--- config.mk ---
export PLATFORM = asap7
export DESIGN_NAME = selector_ajuste_rep
export DESIGN_NICKNAME = d
export VERILOG_FILES = /design/src/rtl/selector_ajuste_rep.sv
export SDC_FILE = /design/constraint.sdc
export NUM_CORES = 1
export LEC_CHECK = 0
export ABC_AREA = 0
export ABC_CLOCK_PERIOD_IN_PS = 420
export BUFFER_PORTS_ARGS = -buffer_cell BUFx2_ASAP7_75t_R
export CELL_PAD_IN_SITES_DETAIL_PLACEMENT = 0
export CELL_PAD_IN_SITES_GLOBAL_PLACEMENT = 1
export CORE_MARGIN = 1.2
export CORE_UTILIZATION = 29
export CORNER = WC
export CTS_BUF_LIST = BUFx2_ASAP7_75t_R BUFx4_ASAP7_75t_R BUFx8_ASAP7_75t_R
export CTS_CLUSTER_DIAMETER = 8
export CTS_CLUSTER_SIZE = 16
export DETAILED_ROUTE_END_ITERATION = 8
export PLACE_DENSITY_LB_ADDON = 0.1
export SYNTH_ARGS = -nofsm -noshare
export SYNTH_HDL_FRONTEND = slang
export SYNTH_HIERARCHICAL = 1
export SYNTH_MINIMUM_KEEP_SIZE = 0
export SYNTH_SLANG_ARGS = --single-unit
export TNS_END_PERCENT = 50
--- constraint.sdc ---
# times in ps, capacitances in fF
create_clock -name clk -period 420 [get_ports clk]
set_clock_uncertainty 10 [all_clocks]
set_input_delay 42 -clock clk [delete_from_list [all_inputs] [get_ports clk]]
set_output_delay 42 -clock clk [all_outputs]
set_load 5 [all_outputs]
--- src/rtl/selector_ajuste_rep.sv ---
// Routes the hour/minute adjust buttons to one of N_CANALES targets, with debounce,
// hold-to-repeat and a mode button that cycles the selected target.

module selector_ajuste_rep_deb #(
    parameter int CNT_W      = 20,
    parameter int DEB_CICLOS = 50000
) (
    input  logic clk_i,
    input  logic rst_n_i,
    input  logic raw_i,
    output logic estado_o
);
    localparam logic [CNT_W-1:0] DEB_TC = CNT_W'(DEB_CICLOS - 1);

    logic             sync1_q, sync2_q;
    logic             est_q, est_d;
    logic [CNT_W-1:0] cnt_q, cnt_d;

    always_comb begin
        est_d = est_q;
        cnt_d = '0;
        if (sync2_q != est_q) begin
            if (cnt_q == DEB_TC) begin
                est_d = sync2_q;
            end else begin
                cnt_d = cnt_q + 1'b1;
            end
        end
    end

    always_ff @(posedge clk_i or negedge rst_n_i) begin
        if (!rst_n_i) begin
            sync1_q <= 1'b0;
            sync2_q <= 1'b0;
            est_q   <= 1'b0;
            cnt_q   <= '0;
        end else begin
            sync1_q <= raw_i;
            sync2_q <= sync1_q;
            est_q   <= est_d;
            cnt_q   <= cnt_d;
        end
    end

    assign estado_o = est_q;
endmodule

// Hold-to-repeat sequencer for one adjust button.
//   state   | meaning
//   REPOSO  | released, waiting for a press
//   ESPERA  | first pulse sent, counting the initial hold delay
//   REPITE  | auto-repeating every REP_PERIODO cycles
//   BLOQUEO | target changed while held, silent until release
module selector_ajuste_rep_fsm #(
    parameter int CNT_W       = 20,
    parameter int REP_RETARDO = 500000,
    parameter int REP_PERIODO = 100000
) (
    input  logic clk_i,
    input  logic rst_n_i,
    input  logic pulsado_i,
    input  logic flanco_i,
    input  logic cambio_i,
    output logic pulso_o
);
    localparam logic [1:0] REPOSO  = 2'd0;
    localparam logic [1:0] ESPERA  = 2'd1;
    localparam logic [1:0] REPITE  = 2'd2;
    localparam logic [1:0] BLOQUEO = 2'd3;

    localparam bit               REP_ON    = (REP_RETARDO > 0);
    localparam logic [CNT_W-1:0] RET_CARGA = REP_ON ? CNT_W'(REP_RETARDO - 1) : '0;
    localparam logic [CNT_W-1:0] PER_CARGA = CNT_W'(REP_PERIODO - 1);

    logic [1:0]       estado_q, estado_d;
    logic [CNT_W-1:0] cnt_q, cnt_d;

    always_comb begin
        estado_d = estado_q;
        cnt_d    = cnt_q;
        pulso_o  = 1'b0;
        case (estado_q)
            REPOSO: begin
                if (flanco_i) begin
                    pulso_o  = 1'b1;
                    estado_d = ESPERA;
                    cnt_d    = RET_CARGA;
                end
            end
            ESPERA: begin
                if (!pulsado_i) begin
                    estado_d = REPOSO;
                end else if (cambio_i) begin
                    estado_d = BLOQUEO;
                end else if (REP_ON) begin
                    if (cnt_q == '0) begin
                        pulso_o  = 1'b1;
                        estado_d = REPITE;
                        cnt_d    = PER_CARGA;
                    end else begin
                        cnt_d = cnt_q - 1'b1;
                    end
                end
            end
            REPITE: begin
                if (!pulsado_i) begin
                    estado_d = REPOSO;
                end else if (cambio_i) begin
                    estado_d = BLOQUEO;
                end else if (cnt_q == '0) begin
                    pulso_o = 1'b1;
                    cnt_d   = PER_CARGA;
                end else begin
                    cnt_d = cnt_q - 1'b1;
                end
            end
            BLOQUEO: begin
                if (!pulsado_i) begin
                    estado_d = REPOSO;
                end
            end
            default: estado_d = REPOSO;
        endcase
    end

    always_ff @(posedge clk_i or negedge rst_n_i) begin
        if (!rst_n_i) begin
            estado_q <= REPOSO;
            cnt_q    <= '0;
        end else begin
            estado_q <= estado_d;
            cnt_q    <= cnt_d;
        end
    end
endmodule

module selector_ajuste_rep #(
    parameter int N_CANALES   = 2,
    parameter int SEL_W       = 1,
    parameter int CNT_W       = 20,
    parameter int DEB_CICLOS  = 50000,
    parameter int REP_RETARDO = 500000,
    parameter int REP_PERIODO = 100000
) (
    input  logic                 clk,
    input  logic                 rst_n,
    input  logic                 puls_hora,
    input  logic                 puls_minuto,
    input  logic                 puls_modo,
    output logic [N_CANALES-1:0] hora_pulso,
    output logic [N_CANALES-1:0] minuto_pulso,
    output logic [SEL_W-1:0]     canal_sel
);
    localparam logic [SEL_W-1:0] SEL_MAX = SEL_W'(N_CANALES - 1);

    // bit 0 = hour, bit 1 = minute, bit 2 = mode
    logic [2:0] raw, est, est_prev_q, flanco;

    logic                 pulso_h, pulso_m, cambio;
    logic [SEL_W-1:0]     canal_sel_q, canal_sel_d, sel_prev_q;
    logic [N_CANALES-1:0] hora_q, hora_d, minuto_q, minuto_d;

    assign raw = {puls_modo, puls_minuto, puls_hora};

    selector_ajuste_rep_deb #(.CNT_W(CNT_W), .DEB_CICLOS(DEB_CICLOS)) u_deb_hora (
        .clk_i(clk), .rst_n_i(rst_n), .raw_i(raw[0]), .estado_o(est[0])
    );
    selector_ajuste_rep_deb #(.CNT_W(CNT_W), .DEB_CICLOS(DEB_CICLOS)) u_deb_minuto (
        .clk_i(clk), .rst_n_i(rst_n), .raw_i(raw[1]), .estado_o(est[1])
    );
    selector_ajuste_rep_deb #(.CNT_W(CNT_W), .DEB_CICLOS(DEB_CICLOS)) u_deb_modo (
        .clk_i(clk), .rst_n_i(rst_n), .raw_i(raw[2]), .estado_o(est[2])
    );

    assign flanco = est & ~est_prev_q;
    // Held buttons are blocked the cycle after canal_sel moves, so a pulse
    // coinciding with the mode press still lands on the old target.
    assign cambio = (canal_sel_q != sel_prev_q);

    selector_ajuste_rep_fsm #(
        .CNT_W(CNT_W), .REP_RETARDO(REP_RETARDO), .REP_PERIODO(REP_PERIODO)
    ) u_rep_hora (
        .clk_i(clk), .rst_n_i(rst_n), .pulsado_i(est[0]), .flanco_i(flanco[0]),
        .cambio_i(cambio), .pulso_o(pulso_h)
    );
    selector_ajuste_rep_fsm #(
        .CNT_W(CNT_W), .REP_RETARDO(REP_RETARDO), .REP_PERIODO(REP_PERIODO)
    ) u_rep_minuto (
        .clk_i(clk), .rst_n_i(rst_n), .pulsado_i(est[1]), .flanco_i(flanco[1]),
        .cambio_i(cambio), .pulso_o(pulso_m)
    );

    always_comb begin
        canal_sel_d = canal_sel_q;
        if (flanco[2]) begin
            if (canal_sel_q >= SEL_MAX) begin
                canal_sel_d = '0;
            end else begin
                canal_sel_d = canal_sel_q + 1'b1;
            end
        end
    end

    always_comb begin
        hora_d   = '0;
        minuto_d = '0;
        for (int i = 0; i < N_CANALES; i++) begin
            hora_d[i]   = pulso_h & (canal_sel_q == SEL_W'(i));
            minuto_d[i] = pulso_m & (canal_sel_q == SEL_W'(i));
        end
    end

    always_ff @(posedge clk or negedge rst_n) begin
        if (!rst_n) begin
            est_prev_q  <= '0;
            canal_sel_q <= '0;
            sel_prev_q  <= '0;
            hora_q      <= '0;
            minuto_q    <= '0;
        end else begin
            est_prev_q  <= est;
            canal_sel_q <= canal_sel_d;
            sel_prev_q  <= canal_sel_q;
            hora_q      <= hora_d;
            minuto_q    <= minuto_d;
        end
    end

    assign hora_pulso   = hora_q;
    assign minuto_pulso = minuto_q;
    assign canal_sel    = canal_sel_q;
endmodule

==> metrics.md <==
| Metric | Value |
|---|---|
| Max incr delay on CP | `about 110 ps` |
| Worst vdd ir | `between 1.5 and 2 mV` |
| Outcome | `finished, final reports clean` |
| CP Depth | `4` |
| Relative slew slack | `60.96%` |
| Fillers | `between 1500 and 2000` |
| Reg2Reg Depth | `4` |
| I/O pins | `10` |
| Worst EP required | `513 ps` |
| Area Overhead vs Synth | `21.17%` |
| Final Cycle Share | `99.65%` |
| Final std cells w/o fill | `987` |
| Max cap viols | `0` |
| Worst-case clock buffer depth | `2` |
| Vias in the first global route | `roughly 6200` |
| Final setup viols | `0` |
| Min Clock Period, post-route | `418.5 ps` |
| Post-route cell area | `~120 µm²` |
| Post-synth ARST share | `between 90% and 100%` |
| Worst setup EP type | `flop` |
| Post-synth cell types | `46` |
| Post-Route WL | `around 1800 µm` |
| Fraction of layout cells with a size suffix above 1 | `36.96%` |
| Initial core utilization | `~30%` |
| Most frequent cells in the layout | `DFFASRHQNx1 (122), TIEHIx1 (122), BUFx2 (110), NAND2x1 (54), AND3x1 (54)` |
| Hold/Removal Path Class | `input port to async pin` |
| Post-synthesis cell area | `96.33 µm²` |
| Max-slew violations | `0` |
| Iteration-0 DRC Markers | `83` |
| Final setup TNS | `0 ps` |
| DP Cell Count | `roughly 940` |
| Critical path buffers and inverters | `0` |
| Top cell type's share of synthesized area | `approximately 48%` |
| CTS H-tree lvls | `4` |
| Synth Instances | `615` |
| Worst Path Arrival | `approximately 510 ps` |
| Worst-margin pin slew | `between 100 and 150 ps` |
| DRT antenna net count | `0` |
| CP max FO | `7` |
| Post-synth top flop | `DFFASRHQNx1` |
| Core area | `approximately 320 µm²` |
| Placer Congestion | `~0.55` |
| Power per cell area | `3630 nW/µm²` |
| #FFs+latches synth | `~120` |
| Residual DRC count | `0` |
| Vias per std cell | `approximately 6.6` |
| Worst Setup Start Kind | `flop` |
| Layout Utilization | `a little over a third` |
| CP cell instances | `OR5x2, OR5x1, OA21x2, OA211x2` |
| Die Wd | `20.63 µm` |
| NumNets Final | `~850` |
| RSZ-0062 raised after global routing | `yes` |
| Largest net degree at the start of global routing | `60` |
| First-pass GRT wire length | `3044 µm` |
| Leak | `1389 nW` |
| Synth top area cells | `DFFASRHQNx1 (48%), AND3x1 (5.2%), NAND2x1 (5.0%)` |
| Mean Syn Cell Area | `between 0.15 and 0.2 µm²` |
| Die ar. | `425.4 µm²` |
| Hold Fails Final Rpt | `0` |
| CTS tree | `built` |
| Avg WL per Cell | `roughly 1.9 µm` |
| Via count | `roughly 6500` |
| GRT Util Overall | `approximately 5.4%` |
| Register area share after synthesis | `about 48%` |
| Placement row count | `66` |
| DP HPWL | `roughly 1300 µm` |
| Crit Path Class | `flop to flop` |
| CP max stage cell | `OR5x2` |
| Die Height | `a little over 20 µm` |
| Delay-heaviest family, CP | `simple AND/OR/NAND/NOR gates` |
| Num Clock Sinks | `about 120` |
| Cts bufs inserted | `17` |
| Clock-pin slew of the registers on the worst-case setup and hold paths | `23 ps` |
| Worst skew pair latency | `approximately 120 ps` |
| Max Fclk | `around 2400 MHz` |
| Root buf cell | `BUFx4` |
| Ant. Diodes | `0` |
| Area leader, netlist | `DFFASRHQNx1` |
| Initial DRT Pass Iterations | `3` |
| DP Area | `110.5 µm²` |
| Pwr Total | `approximately 0.42 mW` |
| # port buffers | `9` |
| GRT Residual Overflow | `0` |
| Synth warn | `37` |
[flip-flops by register name, summed over array words and instances, names as in the netlist, 2 cells and up]
name                   cells
est_prev_q                 3
hora_pulso                 2
minuto_pulso               2
u_deb_hora/cnt_q          20
u_deb_minuto/cnt_q        20
u_deb_modo/cnt_q          20
u_rep_hora/cnt_q          20
u_rep_hora/estado_q        2
u_rep_minuto/cnt_q        20
u_rep_minuto/estado_q      2
[worst paths after layout]
check,from,slack [ps],to
max in group asynchronous,rst_n,324,u_deb_minuto/cnt_q[0]
worst max-delay path,u_deb_minuto/cnt_q[0],1,u_deb_minuto/cnt_q[15]
worst min-delay path,rst_n,8,u_deb_hora/cnt_q[4]
worst max register to register,u_deb_minuto/cnt_q[0],1,u_deb_minuto/cnt_q[15]
min in group clk,puls_minuto,21,u_deb_minuto/sync1_q
worst min register to register,u_deb_hora/sync1_q,55,u_deb_hora/sync2_q
[report_power, final]
part | internal, mW | leakage [nW] | switching, mW | total (mW)
clock | 0.131 | 77.1 | 0.110 | 0.241
combinational | 0.00846 | 1090 | 0.0177 | 0.0272
sequential | 0.154 | 225 | 0.00121 | 0.155
total | 0.293 | 1390 | 0.129 | 0.424
[kinds of logic (layout without fill, tap and decap cells)]
family | Yosys count | count (layout) | synth area share (%)
compound gates | 126 | 126 | 14.77
xor+xnor | 18 | 18 | 3.072
fa+ha+maj | 2 | 2 | 0.2724
buf+inv | 72 | 196 | 5.418
flops | 122 | 122 | 48.01
other cells | 6 | 122 | 0.2724
simple gates | 269 | 269 | 28.18
[timing repair]
action,in CTS,in global routing
hold endpoints to repair,62,0
setup endpoints to repair,1,32
pin swaps,1,9
hold buffers,15,0
setup buffers,0,5
[worst min-delay path, delay by kind of cell]
kind                   cells  cell delay, ps
buffers and inverters      4             129
[layer usage]
layer	routed length (µm)	up-vias	GRT usage, %
M1	-	2479	-
M5	22	0	1.220
M4	73	19	1.606
M7	0	-	0
M2	833	3832	13.09
M6	0	0	0
M3	912	171	10.64
[synth_stat cells (10+ instances only)]
| library cell | n |
|---|---|
| DFFASRHQNx1 | 122 |
| AND3x1 | 57 |
| NAND2x1 | 55 |
| INVx1 | 36 |
| OA21x2 | 29 |
| OR3x1 | 29 |
| OAI21x1 | 25 |
| AND2x2 | 24 |
| AO21x1 | 22 |
| OR2x2 | 22 |
| AOI21x1 | 18 |
| OA211x2 | 17 |
| BUFx2 | 12 |
| BUFx6f | 12 |
| XOR2x2 | 12 |
| BUFx3 | 10 |
| NOR2x1 | 10 |
| OR4x1 | 10 |
[layout make-up]
| class | count | area (µm²) | share of cell area, % |
|---|---|---|---|
| sequential | 122 | 46.25 | 39.62 |
| multi-input combinational | 415 | 45.33 | 38.83 |
| timing repair buffer | 126 | 9.856 | 8.444 |
| tie | 122 | 5.336 | 4.572 |
| tap | 132 | 3.849 | 3.298 |
| clock buffer | 20 | 3.426 | 2.935 |
| inverter | 38 | 1.808 | 1.549 |
| clock inverter | 12 | 0.8748 | 0.7494 |
[per-stage QoR]
| stage | setup WS [ps] | hold slack, ps |
|---|---|---|
| 2_1_floorplan | -37.86 | 3.752 |
| 3_3_place_gp | 9.410 | 38.99 |
| 3_5_place_dp | 5.013 | 38.94 |
| 4_1_cts | 0.5311 | 2.189 |
| 5_1_grt | -9.326 | 0.5011 |
| 6_report | 1.453 | 8.201 |
Note: power is estimated with default switching activity, not from simulation.
